$ cat src/rtl/ni_param.sv
// rtl/ni_param.sv - GPU<->router network interface for the AI-Grid NoC leaf
//
// Purpose:
//   TX path: takes GPU flits {dest_id, payload}, checks the destination ID, and
//   rewrites the header as the routing address (dest_id + ADDR_OFFSET). Illegal
//   IDs are consumed and flagged on err_dest. Flits are buffered in a FIFO and
//   presented to the router through a registered output stage.
//   RX path: takes router flits, keeps those whose header is this leaf's routing
//   address, and rewrites the header back to GPU_ID. Other flits are consumed,
//   dropped and counted in a saturating counter.
//
// Ports:
//   clk, reset                 clock (rising edge), asynchronous active-high reset
//   gpu_data_in/valid/ready    TX stream from the GPU
//   router_data_out/valid/rdy  TX stream to the router
//   router_data_in/valid/rdy   RX stream from the router
//   gpu_data_out/valid/ready   RX stream to the GPU
//   err_dest                   one-cycle pulse per discarded illegal-ID TX flit
//   drop_count                 saturating count of dropped misrouted RX flits
//
// Configuration:
//   LOOPBACK_EN  when defined, a TX flit addressed to GPU_ID is written straight
//                into the RX FIFO instead of being sent to the router.

module ni_param_fifo #(
  parameter int W     = 16,
  parameter int DEPTH = 8
) (
  input  logic         clk,
  input  logic         reset,
  input  logic         push,
  input  logic [W-1:0] push_data,
  input  logic         pop,
  output logic [W-1:0] head,
  output logic         empty,
  output logic         full
);
  localparam int PW = $clog2(DEPTH);
  localparam int CW = PW + 1;

  logic [W-1:0]  mem [DEPTH];
  logic [PW-1:0] wr_ptr;
  logic [PW-1:0] rd_ptr;
  logic [CW-1:0] count;
  logic          do_push;
  logic          do_pop;

  assign empty = (count == '0);
  assign full  = (count == CW'(DEPTH));
  assign head  = mem[rd_ptr];

  // A full FIFO refuses a push even when a pop frees a slot in the same cycle,
  // which keeps the ready outputs independent of the downstream handshake.
  assign do_push = push && !full;
  assign do_pop  = pop && !empty;

  always_ff @(posedge clk or posedge reset) begin
    if (reset) begin
      wr_ptr <= '0;
      rd_ptr <= '0;
      count  <= '0;
    end else begin
      if (do_push) wr_ptr <= wr_ptr + PW'(1);
      if (do_pop)  rd_ptr <= rd_ptr + PW'(1);
      if (do_push && !do_pop)      count <= count + CW'(1);
      else if (do_pop && !do_push) count <= count - CW'(1);
    end
  end

  // Storage needs no reset: nothing reads an entry before it has been written.
  always_ff @(posedge clk) begin
    if (do_push) mem[wr_ptr] <= push_data;
  end
endmodule

module ni_param_stage #(
  parameter int W = 16
) (
  input  logic         clk,
  input  logic         reset,
  input  logic         in_valid,
  input  logic [W-1:0] in_data,
  output logic         in_take,
  output logic [W-1:0] out_data,
  output logic         out_valid,
  input  logic         out_ready
);
  // Reload whenever the stage is empty or its flit leaves this cycle, so a
  // continuous stream moves one flit per cycle.
  assign in_take = in_valid && (!out_valid || out_ready);

  always_ff @(posedge clk or posedge reset) begin
    if (reset) begin
      out_valid <= 1'b0;
      out_data  <= '0;
    end else if (in_take) begin
      out_valid <= 1'b1;
      out_data  <= in_data;
    end else if (out_ready) begin
      out_valid <= 1'b0;
    end
  end
endmodule

module ni_param #(
  parameter int GPU_ID      = 16,
  parameter int NUM_GPUS    = 32,
  parameter int DATA_W      = 16,
  parameter int HDR_W       = 6,
  parameter int ADDR_OFFSET = 3,
  parameter int DEPTH       = 8,
  parameter int CNT_W       = 8
) (
  input  logic              clk,
  input  logic              reset,
  input  logic [DATA_W-1:0] gpu_data_in,
  input  logic              gpu_valid_in,
  output logic              gpu_ready_out,
  output logic [DATA_W-1:0] gpu_data_out,
  output logic              gpu_valid_out,
  input  logic              gpu_ready_in,
  output logic [DATA_W-1:0] router_data_out,
  output logic              router_valid_out,
  input  logic              router_ready_in,
  input  logic [DATA_W-1:0] router_data_in,
  input  logic              router_valid_in,
  output logic              router_ready_out,
  output logic              err_dest,
  output logic [CNT_W-1:0]  drop_count
);
  localparam int PL_W = DATA_W - HDR_W;
  localparam logic [HDR_W-1:0] MAX_ID    = HDR_W'(NUM_GPUS);
  localparam logic [HDR_W-1:0] SELF_ID   = HDR_W'(GPU_ID);
  localparam logic [HDR_W-1:0] OFFSET    = HDR_W'(ADDR_OFFSET);
  localparam logic [HDR_W-1:0] SELF_ADDR = HDR_W'(GPU_ID + ADDR_OFFSET);

  // ---------------- TX: GPU -> router ----------------
  logic [HDR_W-1:0]  tx_id;
  logic [PL_W-1:0]   tx_pl;
  logic              tx_legal;
  logic              tx_accept;
  logic              tx_push;
  logic [DATA_W-1:0] tx_push_data;
  logic [DATA_W-1:0] tx_head;
  logic              tx_empty;
  logic              tx_full;
  logic              tx_pop;
  logic              lb_push;

  // ---------------- RX: router -> GPU ----------------
  logic [HDR_W-1:0]  rx_hdr;
  logic [PL_W-1:0]   rx_pl;
  logic              rx_accept;
  logic              rx_match;
  logic              router_push;
  logic              rx_push;
  logic [DATA_W-1:0] rx_push_data;
  logic [DATA_W-1:0] rx_head;
  logic              rx_empty;
  logic              rx_full;
  logic              rx_pop;

  assign tx_id    = gpu_data_in[DATA_W-1 -: HDR_W];
  assign tx_pl    = gpu_data_in[PL_W-1:0];
  assign tx_legal = (tx_id != '0) && (tx_id <= MAX_ID);

`ifdef LOOPBACK_EN
  logic tx_self;
  assign tx_self = (tx_id == SELF_ID);
  // The router owns the RX FIFO write port; a self-addressed flit waits while
  // the router is offering a flit or the RX FIFO has no room.
  assign gpu_ready_out = tx_self ? (!rx_full && !router_valid_in) : !tx_full;
  assign lb_push       = gpu_valid_in && gpu_ready_out && tx_self;
`else
  assign gpu_ready_out = !tx_full;
  assign lb_push       = 1'b0;
`endif

  assign tx_accept    = gpu_valid_in && gpu_ready_out;
  assign tx_push      = tx_accept && tx_legal && !lb_push;
  assign tx_push_data = {tx_id + OFFSET, tx_pl};

  ni_param_fifo #(.W(DATA_W), .DEPTH(DEPTH)) u_tx_fifo (
    .clk       (clk),
    .reset     (reset),
    .push      (tx_push),
    .push_data (tx_push_data),
    .pop       (tx_pop),
    .head      (tx_head),
    .empty     (tx_empty),
    .full      (tx_full)
  );

  ni_param_stage #(.W(DATA_W)) u_tx_stage (
    .clk       (clk),
    .reset     (reset),
    .in_valid  (!tx_empty),
    .in_data   (tx_head),
    .in_take   (tx_pop),
    .out_data  (router_data_out),
    .out_valid (router_valid_out),
    .out_ready (router_ready_in)
  );

  always_ff @(posedge clk or posedge reset) begin
    if (reset) err_dest <= 1'b0;
    else       err_dest <= tx_accept && !tx_legal;
  end

  assign rx_hdr           = router_data_in[DATA_W-1 -: HDR_W];
  assign rx_pl            = router_data_in[PL_W-1:0];
  assign router_ready_out = !rx_full;
  assign rx_accept        = router_valid_in && router_ready_out;
  assign rx_match         = (rx_hdr == SELF_ADDR);
  assign router_push      = rx_accept && rx_match;
  assign rx_push          = router_push || lb_push;
  assign rx_push_data     = router_push ? {SELF_ID, rx_pl} : {SELF_ID, tx_pl};

  ni_param_fifo #(.W(DATA_W), .DEPTH(DEPTH)) u_rx_fifo (
    .clk       (clk),
    .reset     (reset),
    .push      (rx_push),
    .push_data (rx_push_data),
    .pop       (rx_pop),
    .head      (rx_head),
    .empty     (rx_empty),
    .full      (rx_full)
  );

  ni_param_stage #(.W(DATA_W)) u_rx_stage (
    .clk       (clk),
    .reset     (reset),
    .in_valid  (!rx_empty),
    .in_data   (rx_head),
    .in_take   (rx_pop),
    .out_data  (gpu_data_out),
    .out_valid (gpu_valid_out),
    .out_ready (gpu_ready_in)
  );

  always_ff @(posedge clk or posedge reset) begin
    if (reset) begin
      drop_count <= '0;
    end else if (rx_accept && !rx_match && (drop_count != '1)) begin
      drop_count <= drop_count + CNT_W'(1);
    end
  end
endmodule

$ cat config.mk
export PLATFORM = ihp-sg13g2
export DESIGN_NAME = ni_param
export DESIGN_NICKNAME = d
export VERILOG_FILES = /design/src/rtl/ni_param.sv
export SDC_FILE = /design/constraint.sdc
export NUM_CORES = 1
export LEC_CHECK = 0
export ABC_CLOCK_PERIOD_IN_PS = 3200
export BUFFER_PORTS_ARGS = -buffer_cell sg13g2_buf_2
export CAP_MARGIN = 20
export CORE_UTILIZATION = 30
export DETAILED_ROUTE_END_ITERATION = 6
export GPL_TIMING_DRIVEN = 0
export PLACE_DENSITY_LB_ADDON = 0.2
export SKIP_CTS_REPAIR_TIMING = 1
export SYNTH_ARGS = -nofsm -noshare
export SYNTH_HDL_FRONTEND = slang
export SYNTH_SLANG_ARGS = --single-unit
$ cat constraint.sdc
create_clock -name clk -period 3.2 [get_ports clk]
set_input_delay 0.64 -clock clk [delete_from_list [all_inputs] [get_ports clk]]
set_output_delay 0.64 -clock clk [all_outputs]
set_load 0.02 [all_outputs]
==> results of run 1 <==
[synthesized netlist by cell type]
master	number	area, um^2
buf_16	5	227
nor4_2	1	21.8
buf_2	25	227
nand2_1	16	116
xor2_1	6	87.1
inv_1	12	65.3
nor2b_1	32	290
o21ai_1	11	99.8
mux2_2	7	140
and3_1	3	38.1
buf_8	7	165
mux2_1	201	3650
nor3_1	9	81.6
or2_2	1	10.9
a21oi_1	55	499
a21oi_2	1	14.5
or4_1	2	29.0
or3_2	1	14.5
nor2_1	40	290
buf_4	6	87.1
nor4_1	5	54.4
xnor2_1	20	290
tiehi	1	7.26
and4_1	3	43.5
nor3_2	2	32.7
tielo	1	7.26
mux4_1	52	1980
nand4_1	16	174
dfrbpq_1	266	13000
nand3b_1	1	12.7
nand2b_1	5	45.4
or3_1	2	25.4
a22oi_1	2	21.7
nand3_1	7	63.5
and2_1	6	54.4
or2_1	4	36.3
a21o_1	1	12.7
buf_1	55	399
[kinds of logic (layout without fill, tap and decap cells)]
kind of cell	after synthesis	count (layout)	synth area share, %
compound gates	70	70	2.89
xor+xnor	26	26	1.68
buf+inv	110	265	5.21
flops	266	266	58.1
mux	260	260	25.7
other cells	2	213	0.0647
simple gates	156	156	6.39
[cell usage in the layout, fill, tap and decap left out, types with 3 or more instances in the layout]
cell type	count
inv_1	12
buf_4	6
nand2_1	16
buf_1	104
nor3_1	9
and4_1	3
and2_1	6
mux4_1	52
nor2_1	40
nand4_1	16
xor2_1	6
nand3_1	7
a21oi_1	55
mux2_1	201
or2_1	4
buf_8	16
and3_1	3
buf_2	81
tielo	5
nor4_1	5
tiehi	208
mux2_2	7
o21ai_1	11
dfrbpq_1	266
buf_16	46
nor2b_1	32
xnor2_1	20
nand2b_1	5
[registers in the layout, indices dropped and copies added (netlist names)]
name                  flops
u_rx_stage.out_data      11
u_rx_fifo.rd_ptr          3
u_rx_fifo.count           4
u_tx_stage.out_data      16
u_tx_fifo.count           4
u_rx_fifo.mem            80
u_rx_fifo.wr_ptr          3
u_tx_stage.out_valid      1
u_tx_fifo.rd_ptr          3
u_tx_fifo.wr_ptr          3
u_tx_fifo.mem           128
drop_count                8
err_dest                  1
u_rx_stage.out_valid      1
[cell type report]
type	instances	area, um^2
plain buffers	98	1100
clock buffers	50	2070
fillers	4489	46400
inverters	12	65.3
multi-input cells	512	8230
flip-flops and latches	266	13000
tie cells	213	1550
repair buffers	105	864
[routing by layer]
layer,vias to the layer above,global-route usage (%)
Metal1,3952,-
Metal4,0,0.0178
Metal2,3359,14.3
Metal5,-,0
Metal3,33,10.0
[worst max-delay path, delay by kind of cell]
family          cells  cell delay [ns]
mux                 1             0.24
simple gates        3             0.48
compound gates      1             0.12
buf+inv             6             0.82
[report_power, final]
| part | switching [mW] | total, mW | internal (mW) |
|---|---|---|---|
| clock | 1.04 | 3.11 | 2.06 |
| sequential | 0.362 | 6.42 | 6.05 |
| combinational | 1.30 | 3.03 | 1.72 |
| total | 2.71 | 12.5 | 9.83 |
[final timing paths]
check	depth (start not counted)	slack, ns	end	from
setup / recovery	11	1.09	u_tx_fifo.mem[5][14]	gpu_data_in[11]
hold / removal	2	0.28	u_tx_fifo.mem[2][10]	u_tx_fifo.mem[2][10]
setup reg to reg	7	1.27	u_tx_stage.out_data[13]	u_tx_fifo.rd_ptr[0]
hold reg to reg	2	0.28	u_tx_fifo.mem[2][10]	u_tx_fifo.mem[2][10]
max in group asynchronous	5	1.82	u_rx_fifo.wr_ptr[1]	reset
min in group asynchronous	3	0.77	u_tx_stage.out_data[12]	reset
[through the flow]
stage	area, um^2	cells	utilization (%)
detailed placement	24800	1206	33.9
global placement	24500	1157	33.4
global route	26900	1256	36.7
CTS	26900	1256	36.7
finish	26900	1256	36.7
floorplan	24000	1101	-
==> impl_summary.md, run 1 <==
Status
The flow ran to the end, and the final reports show no timing, DRC or antenna violations.

STA
The setup slack after layout is ~1.1 ns. Adding up every negative setup slack in the final design gives 0 ns. The final critical-path share of the clock period is roughly 66%. The highest clock rate is 475 MHz. The count of final max-slew check failures was 0.

The final-report setup violation count is 0. For the pin with the worst max-slew slack, the measured transition is 0.521 ns. The worst path needs ~2.1 ns of the cycle, external delays included. The setup clock skew after layout is roughly 0.011 ns. Hold is met by between 0.2 and 0.3 ns.

Setup repair after global routing left no endpoint under its margin. The number of max-fanout violations in the final report was 0. The tightest slew margin relative to the limit is about four fifths. The number of hold violations in the final report is 0.

Global routing
The first-pass GRT wire length is 63,700 um. The number of antenna violations at the first check in global routing was 0. The via count of the first global-routing pass is approximately 8,200. The largest net degree at the start of global routing is 9. The global routing usage summed across all routing layers is around 6.0%. For this run the aggregate overflow at the end of global routing stands at 0.

Detailed routing
Dividing the detail-routed wire length by the instance count gives about 34 um. The vias after detailed routing is 7,344. The Metal3 wire length is between 15,000 and 20,000 um.

The remaining routing DRC violations is 0. The detailed-route wire length is between 40,000 and 50,000 um. Once detail routing completed, the nets flagged for antenna violations numbered 0. Signal routing reaches up to Metal4. In the final routing, the length of wire on Metal2 measures 23,400 um.

The detailed-route vias per instance is roughly 6. Detailed routing placed a total of 172 um of wire on Metal4. Before antenna repair, the detailed router went through 4 iterations. After the first detailed-routing iteration, the DRC count stood at 249.

Setup path
The biggest cell delay along the critical path is about 0.31 ns. At the worst endpoint, the required time is 3.39 ns. The setup path with the least slack is of type in -> reg. The kind of end point of the critical path is a flop. The maximum fanout encountered on the critical timing path is 8.

The element type at the critical path start is an input pin. The arrival time of data at the critical path endpoint is approximately 2.3 ns. The critical path goes through buf_2, or4_1, o21ai_1, buf_4, and3_1, buf_2, and3_1, buf_8, buf_16, buf_1, mux2_1.

The master of the slowest instance on the critical path is buf_1.

Synthesis
The flip-flop and latch count after synthesis is ~270. The synthesized instance count is 890. Yosys printed 2 warnings. In this run, distinct cell masters in the synthesized netlist total 38.

In this run the cell area of the synthesized design comes to ~22,000 um^2. Sequential elements use approximately three fifths of the synthesized area. After synthesis, the mean cell area works out to 25.2 um^2.

Floorplanning
The die outline height is about 300 um. The die outline area is 95,200 um^2. For this floorplan the total number of well-tap instances is 0.

The starting utilization of the core area is 30.6%. Pin placement for this block handled between 80 and 90 I/O pins. The floorplan has between 70 and 80 rows. The placeable core area is between 70,000 and 80,000 um^2. The width of the die is around 310 um.

Clock network
The tree is rooted in a buf_8. The deepest level of the CTS H-tree is 3. The sink count of the clock tree is 266. The clock latency reported for the late side of the worst-skew pair is 0.32 ns. Counting along the longest clock path gives a buffer depth of 3. The clock tree from TritonCTS is built. The total CTS buffers is 43. The clock transition at the registers of the reported paths is approximately 0.03 ns.

Pwr
The power density normalized to cell area is ~470 nW/um^2. IR analysis of the VDD net gives a maximum drop of 0.00430 V. The post-route total power is between 10 and 15 mW. For this design the static power due to leakage is 3070 nW.

Layout
Relative to the synthesized area, the layout overhead comes to 19.9%. The net total in the final layout is 1,289. 0 antenna diodes ended up in the layout. In the final layout, the share of cells above drive strength 1 is 12.9%.

Placed design
The half-perimeter wire length after detailed placement is between 30,000 and 40,000 um. The count of buffers from port buffering is 56. At the end of routability-driven placement, the weighted congestion stood at about 0.47.

Timing analysis after detailed placement gives a worst setup slack of approximately 0.73 ns.

Min path
The type of the worst min-delay path is reg -> reg.

Run
The count of maximum capacitance violations is 0.
Power figures use the tool's default switching activity.
==> run 2, diff against run 1 <==
ABC_CLOCK_PERIOD_IN_PS = 2050   (was 3200)
clock period = 2.05 ns   (was 3.2 ns; I/O delays follow)
==> run 2 against run 1 <==
  * Clock power grew 56%
  * Largest cell class unchanged
  * Count of clock-buffer cells in the layout is the same
  * Sequential share of layout area is essentially flat
==> impl_summary.md, run 2 (synthesized netlist as in run 1, its figures left out) <==
Status
Outcome: completed (unchanged).

Clock network
The clock tree from TritonCTS is built (unchanged). The clock latency reported for the late side of the worst-skew pair is 0.32 ns (about the same). The clock transition at the registers of the reported paths is 0.03 ns (about the same). The total CTS buffers is 43 (unchanged). The clock root buffer is buf_8 (unchanged). The largest buffer count on any clock path is 3 (unchanged). The deepest level of the CTS H-tree is 3 (unchanged). The sink count of the clock tree is 266 (unchanged).

Pwr
The worst IR drop on VDD is 0.00671 V (was 0.00430 V). The power density normalized to cell area is 728 nW/um^2 (was 466 nW/um^2). The leakage power summed over all cells is 3070 nW (about the same).

The post-route total power came to 19.6 mW (was 12.5 mW).

Layout
The number of flip-flops under the largest register name is 128 (unchanged). The leading cell type in the layout, fill and taps excluded is dfrbpq_1 (unchanged). The share of final-layout standard cells stronger than drive strength 1 is 13.1% (was 12.9%). The net total in the final layout was 1,289 (unchanged). The non-filler instance count after layout is 1,256 (unchanged). The utilization after layout is 36.7% (about the same).

The count of filler cells inserted in the layout is 4,489 (unchanged). Largest registers: u_tx_fifo.mem: 128 flops, u_rx_fifo.mem: 80 flops, u_tx_stage.out_data: 16 flops (unchanged). The top register by number of flip-flops is u_tx_fifo.mem (unchanged).

Commonest non-fill, non-tap cells in the layout: 266 x dfrbpq_1, 208 x tiehi, 201 x mux2_1 (unchanged). The final standard cell area without fillers is 26,900 um^2 (about the same). The register area is 13,000 um^2 (unchanged). The count of antenna diodes in the layout is 0 (unchanged). The layout overhead on the synthesized area is 19.9% (about the same). The area used by multi-input combinational logic came to 8230 um^2 (unchanged).

Detailed routing
The residual antenna-violating net count after detailed routing came to 0 (unchanged). The detailed-route vias per instance is 5.85 (about the same). The number of iterations in the first detailed-routing pass is 4 (unchanged). The remaining routing DRC violations was 0 (unchanged). The vias after detailed routing came to 7,343 (was 7,344). The detailed-route wire length is 43,000 um (about the same).

The post-detailed-route wirelength per cell came to 34.3 um (was 34.2 um). The number of DRC violations after detailed-routing iteration 0 is 249 (unchanged).

STA
Static timing analysis puts the maximum clock frequency at about 530 MHz. The count of final max-slew check failures was 0 (unchanged). The number of hold violations in the final report is 0 (unchanged). The tightest slew margin relative to the limit is 79.2% (about the same). The final-report setup violation count is 0 (unchanged). The setup clock skew after layout was 0.0113 ns (was 0.0112 ns). Unrepaired setup endpoints after global routing: no (unchanged). The post-route minimum period is 1.88 ns. The slew at the pin closest to its max-slew limit is 0.520 ns (was 0.521 ns). The number of max-fanout violations in the final report is 0 (unchanged).

The final critical path takes up slightly above 90% of the cycle. The setup TNS came to 0 ns (unchanged).

Setup path
The count of buffering cells on the critical path with inverters included is 6 (unchanged). The type of the worst setup path is in -> reg (unchanged). Cell chain of the critical path: buf_2, or4_1, o21ai_1, buf_4, and3_1, buf_2, and3_1, buf_8, buf_16, buf_1, mux2_1 (unchanged). The master of the slowest instance on the critical path is buf_1 (unchanged). The family with the most delay on the worst path is buffers and inverters (unchanged). The required time reported for the critical path endpoint is 2.25 ns (was 3.39 ns). The biggest cell delay along the critical path is 0.31 ns (about the same). The kind of end point of the critical path is a flop (unchanged). The maximum fanout encountered on the critical timing path is 8 (unchanged). The arrival time of data at the critical path endpoint was 2.08 ns (was 2.30 ns). The element type at the critical path start is an input pin (unchanged).

Floorplanning
The width of the die is 309 um (unchanged). The starting utilization of the core area is 30.6% (unchanged). The die outline area is 95,200 um^2 (unchanged). The placeable core area is 73,300 um^2 (unchanged). The die outline height came to 309 um (unchanged). The tap cell count is 0 (unchanged). The number of I/O pins is 83 (unchanged). The number of core rows was 71 (unchanged).

Global routing
The first-pass GRT wire length is 63,700 um (unchanged). The largest net degree at the start of global routing is 9 (unchanged). The number of antenna violations at the first check in global routing is 0 (unchanged). The via count of the first global-routing pass is 8,213 (unchanged). The total congestion overflow after global routing is 0 (unchanged). The global routing usage summed across all routing layers is 5.99% (unchanged).

Placed design
The placed instance area is 24,800 um^2 (unchanged). The number of cells in the design after placement was 1,206 (unchanged). The count of buffers from port buffering was 56 (unchanged).

The routability congestion estimate from global placement came to 0.473 (unchanged). The half-perimeter wire length after detailed placement is 30,900 um (unchanged).

Min path
The type of the worst min-delay path was in -> reg (was reg -> reg).

Run
The count of maximum capacitance violations is 0 (unchanged).
[run 2: per-stage QoR]
stage,hold slack (ns),worst slack (ns)
2_1_floorplan,0.262,0.394
3_3_place_gp,0.275,-0.350
3_5_place_dp,0.279,-0.191
4_1_cts,0.203,0.0545
5_1_grt,0.194,0.0105
6_report,0.242,0.169
[run 2: routing by layer]
layer   GRT usage (%)  vias up  wire length, um
Metal1              -     3949                -
Metal2           14.3     3364            23500
Metal3           10.0       30            19400
Metal5              0        -                0
Metal4         0.0178        0              180
[run 2: final timing paths]
path / from / endpoint / slack, ns / depth (start not counted)
worst max-delay path: gpu_data_in[11] / u_tx_fifo.mem[5][10] / 0.17 / 11
worst min-delay path: gpu_data_in[10] / u_tx_fifo.mem[2][10] / 0.24 / 2
worst max register to register: u_rx_fifo.count[0] / u_rx_fifo.mem[6][9] / 0.19 / 10
worst min register to register: u_tx_fifo.mem[0][10] / u_tx_fifo.mem[0][10] / 0.29 / 2
max in group asynchronous: reset / u_rx_fifo.wr_ptr[1] / 0.90 / 5
min in group asynchronous: reset / u_tx_stage.out_data[12] / 0.54 / 3
[run 2: worst reg2reg max path, stage by stage, from the launching register on]
cell	delay (ns)
dfrbpq_1	0.16
buf_2	0.11
or3_1	0.19
o21ai_1	0.18
nor2_1	0.10
buf_2	0.10
buf_1	0.16
nand4_1	0.09
buf_2	0.11
buf_1	0.31
mux2_1	0.24
[run 2: area by class of cell]
type	instances	area share, %
Clock buffer	50	7.70
Inverter	12	0.243
Buffer	98	4.11
Tie cell	213	5.74
Timing Repair Buffer	105	3.22
Multi-Input combinational cell	512	30.6
Sequential cell	266	48.4
[run 2: power breakdown]
group	switching [mW]	internal [mW]
clock	1.63	3.21
sequential	0.567	9.45
combinational	2.04	2.69
total	4.23	15.3
==> run 3, diff against run 2 <==
ABC_AREA = 1   (was not set)
==> run 3 against run 2 <==
  * Cell count rose by 41%
  * Synthesized cell count rose by 50%
  * Critical endpoint is now u_tx_fifo.mem[7][8]
  * Largest power group unchanged
  * Non-clock buffer count rose by 73
  * Power fell by 1.3%
==> impl_summary.md, run 3 <==
Setup path
The count of buffering cells on the critical path with inverters included is 5 (was 6). The master of the slowest instance on the critical path is buf_1 (unchanged). Cell chain of the critical path: nor2_2, a21oi_1, nand3_1, buf_4, nor2b_2, nand2_1, buf_4, buf_1, buf_4, buf_1, o21ai_1 (was buf_2, or4_1, o21ai_1, buf_4, and3_1, buf_2, and3_1, buf_8, buf_16, buf_1, mux2_1).

The kind of end point of the critical path was a flop (unchanged). The type of the worst setup path is reg -> reg (was in -> reg). The element type at the critical path start is a flop (was input pin). The most numerous cell type found on the critical path is buf_4.

The required time reported for the critical path endpoint is 2.22 ns (was 2.25 ns). The startpoint of the most critical setup path is u_tx_fifo.count[0] (was gpu_data_in[11]). The maximum fanout encountered on the critical timing path was 8 (unchanged). The reg-to-reg startpoint was u_tx_fifo.count[0] (was u_rx_fifo.count[0]). The arrival time of data at the critical path endpoint is 2.05 ns (was 2.08 ns). The biggest cell delay along the critical path came to 0.23 ns (was 0.31 ns). The family with the most delay on the worst path is buffers and inverters (unchanged).

Detailed routing
The residual antenna-violating net count after detailed routing came to 0 (unchanged). The remaining routing DRC violations is 0 (unchanged). The detailed-route wire length came to 55,500 um (was 43,000 um). The vias after detailed routing was 10,100 (was 7,343). The detailed-route vias per instance is 5.71 (was 5.85). The number of DRC violations after detailed-routing iteration 0 is 459 (was 249). The number of iterations in the first detailed-routing pass is 6 (was 4). The post-detailed-route wirelength per cell is 31.4 um (was 34.3 um).

Synthesis
The cell taking the most area after synthesis is dfrbpq_1 (unchanged). The fraction of the yosys area taken by sequential cells is 57.7% (was 58.1%). The synthesized instance count is 1,332 (was 890). The fraction of synthesized cell area taken by the top area cell type came to 57.7% (was 58.1%). Synth top area cells: dfrbpq_1 58%, o21ai_1 9.1%, nand2_1 7.6%, nand3_1 4.5%, a21oi_1 3.2% (was dfrbpq_1 58%, mux2_1 16%, mux4_1 8.8%, a21oi_1 2.2%, buf_1 1.8%).

The area of the mapped netlist was 22,600 um^2 (was 22,400 um^2). The unique cell type count in the Yosys netlist is 31 (was 38). The post-synthesis average cell area was 17.0 um^2 (was 25.2 um^2). The flip-flop and latch count after synthesis came to 266 (unchanged). Leading cell types by count after synthesis: 266 x dfrbpq_1, 237 x nand2_1, 227 x o21ai_1, 113 x nand3_1, 88 x inv_1 (was 266 x dfrbpq_1, 201 x mux2_1, 55 x a21oi_1, 55 x buf_1, 52 x mux4_1). The dominant cell by count in the synthesized netlist was dfrbpq_1 (unchanged).

The number of synthesis warnings came to 2 (unchanged). The most common flop cell mapped by yosys is dfrbpq_1 (unchanged).

Pwr
The worst IR drop on VDD was 0.0304 V (was 0.00671 V). The leakage power summed over all cells is 3080 nW (was 3070 nW). The post-route total power is 19.3 mW (was 19.6 mW). The power density normalized to cell area is 700 nW/um^2 (was 728 nW/um^2).

Floorplanning
The placeable core area is 74,600 um^2 (was 73,300 um^2). The width of the die was 309 um (about the same). The number of I/O pins is 83 (unchanged). The tap cell count is 0 (unchanged). The number of core rows came to 72 (was 71). The die outline height is 309 um (about the same). The die outline area is 95,700 um^2 (was 95,200 um^2).

The starting utilization of the core area is 30.3% (was 30.6%).

STA
The highest clock rate is 533 MHz (was 532 MHz). The final-report setup violation count is 0 (unchanged). The tightest slew margin relative to the limit is 79.4% (was 79.2%). The setup clock skew after layout is 0.00727 ns (was 0.0113 ns). The slew at the pin closest to its max-slew limit is 0.517 ns (was 0.520 ns). The count of final max-slew check failures is 0 (unchanged). The number of hold violations in the final report is 0 (unchanged). The final critical-path share of the clock period is 91.5% (was 91.7%). The post-route minimum period was 1.88 ns (about the same). Unrepaired setup endpoints after global routing: no (unchanged). The number of max-fanout violations in the final report was 0 (unchanged).

Global routing
The number of antenna violations at the first check in global routing is 0 (unchanged). The first-pass GRT wire length is 81,000 um (was 63,700 um). The total congestion overflow after global routing came to 0 (unchanged).

The largest net degree at the start of global routing is 9 (unchanged). The via count of the first global-routing pass is 10,700 (was 8,213). The global routing usage summed across all routing layers came to 7.52% (was 5.99%).

Clock network
The largest buffer count on any clock path was 3 (unchanged). The clock root buffer was buf_8 (unchanged). The clock transition at the registers of the reported paths is 0.03 ns (about the same). The clock tree from TritonCTS was built (unchanged).

The clock latency reported for the late side of the worst-skew pair is 0.31 ns (was 0.32 ns). The deepest level of the CTS H-tree is 3 (unchanged). The total CTS buffers is 43 (unchanged). The sink count of the clock tree is 266 (unchanged).

Layout
The leading cell type in the layout, fill and taps excluded is dfrbpq_1 (unchanged). Largest registers: u_tx_fifo.mem: 128 flops, u_rx_fifo.mem: 80 flops, u_tx_stage.out_data: 16 flops (unchanged). Commonest non-fill, non-tap cells in the layout: 266 x dfrbpq_1, 237 x nand2_1, 227 x o21ai_1 (was 266 x dfrbpq_1, 208 x tiehi, 201 x mux2_1). The net total in the final layout is 1,802 (was 1,289).

The share of final-layout standard cells stronger than drive strength 1 is 11.7% (was 13.1%). The count of filler cells inserted in the layout is 4,764 (was 4,489). The non-filler instance count after layout is 1,769 (was 1,256). The top register by number of flip-flops is u_tx_fifo.mem (unchanged).

The layout overhead on the synthesized area came to 22.2% (was 19.9%). The count of antenna diodes in the layout was 0 (unchanged). The number of flip-flops under the largest register name is 128 (unchanged).

Status
Outcome: completed (unchanged).

Min path
The startpoint of the tightest hold check path is u_tx_fifo.mem[4][10] (was gpu_data_in[10]). The type of the worst min-delay path is reg -> reg (was in -> reg).

Placed design
The number of cells in the design after placement came to 1,719 (was 1,206). The count of buffers from port buffering is 77 (was 56). The half-perimeter wire length after detailed placement came to 43,400 um (was 30,900 um). The routability congestion estimate from global placement was 0.444 (was 0.473).

Run
The count of maximum capacitance violations is 0 (unchanged).
run 3: cell types whose count changed in the layout (fill, tap and decap cells not counted), sizes merged, moves of 23 or more:
cell,previous run,this run
nor2b,32,5
o21ai,11,227
a21oi,56,79
nand2b,5,65
nand2,16,243
buf,253,326
inv,12,92
mux4,52,0
nand3,7,113
mux2,208,30
run 3: metrics by stage:
stage / cell area (um^2) / util (%) / worst slack, ns / TNS, ns / hold slack [ns]
floorplan: 24100 / - / 0.415 / 0 / 0.265
global placement: 24800 / 33.3 / -0.328 / -16.82 / 0.274
detailed placement: 25500 / 34.2 / -0.128 / -1.52 / 0.279
CTS: 27600 / 37.0 / 0.0975 / 0 / 0.266
global route: 27600 / 37.0 / 0.0321 / 0 / 0.266
finish: 27600 / 37.0 / 0.174 / 0 / 0.285
run 3: cells by family (layout without fill, tap and decap cells):
group	after synthesis	count (layout)	synth area share, %
other cells	2	213	0.0643
buf+inv	192	418	7.06
xor+xnor	24	24	1.54
compound gates	327	327	13.4
mux	30	30	2.41
flops	266	266	57.7
simple gates	491	491	17.9
run 3: layout make-up:
cell class,instances,area [um^2],share of cell area (%)
Inverter,92,512,1.85
Multi-Input combinational cell,872,7950,28.8
Sequential cell,266,13000,47.2
Timing Repair Buffer,176,1420,5.14
Buffer,100,1080,3.92
Clock buffer,50,2070,7.50
Tie cell,213,1550,5.60
run 3: worst min-delay path, cell delays in order (launching register included):
cell and delay (ns):
dfrbpq_1 0.17, nand2_1 0.04, o21ai_1 0.04
run 3: power by group:
group / switching [mW] / internal (mW)
clock network: 1.65 / 3.22
registers: 0.545 / 9.30
logic: 2.91 / 1.69
total: 5.11 / 14.2
run 3: worst paths after layout:
path	depth (start not counted)	endpoint	slack, ns
hold reg to reg	2	u_tx_fifo.mem[4][10]	0.29
setup / recovery	11	u_tx_fifo.mem[7][8]	0.17
min in group asynchronous	3	u_tx_stage.out_data[15]	0.60
setup reg to reg	11	u_tx_fifo.mem[7][8]	0.17
hold / removal	2	u_tx_fifo.mem[4][10]	0.29
max in group asynchronous	5	u_rx_stage.out_data[0]	0.95
run 3: per-layer routing:
layer	wire (um)	vias up	global-route usage (%)
Metal5	0	-	0
Metal1	-	5292	-
Metal2	28500	4668	17.6
Metal3	25700	138	12.7
Metal4	1240	0	0.195
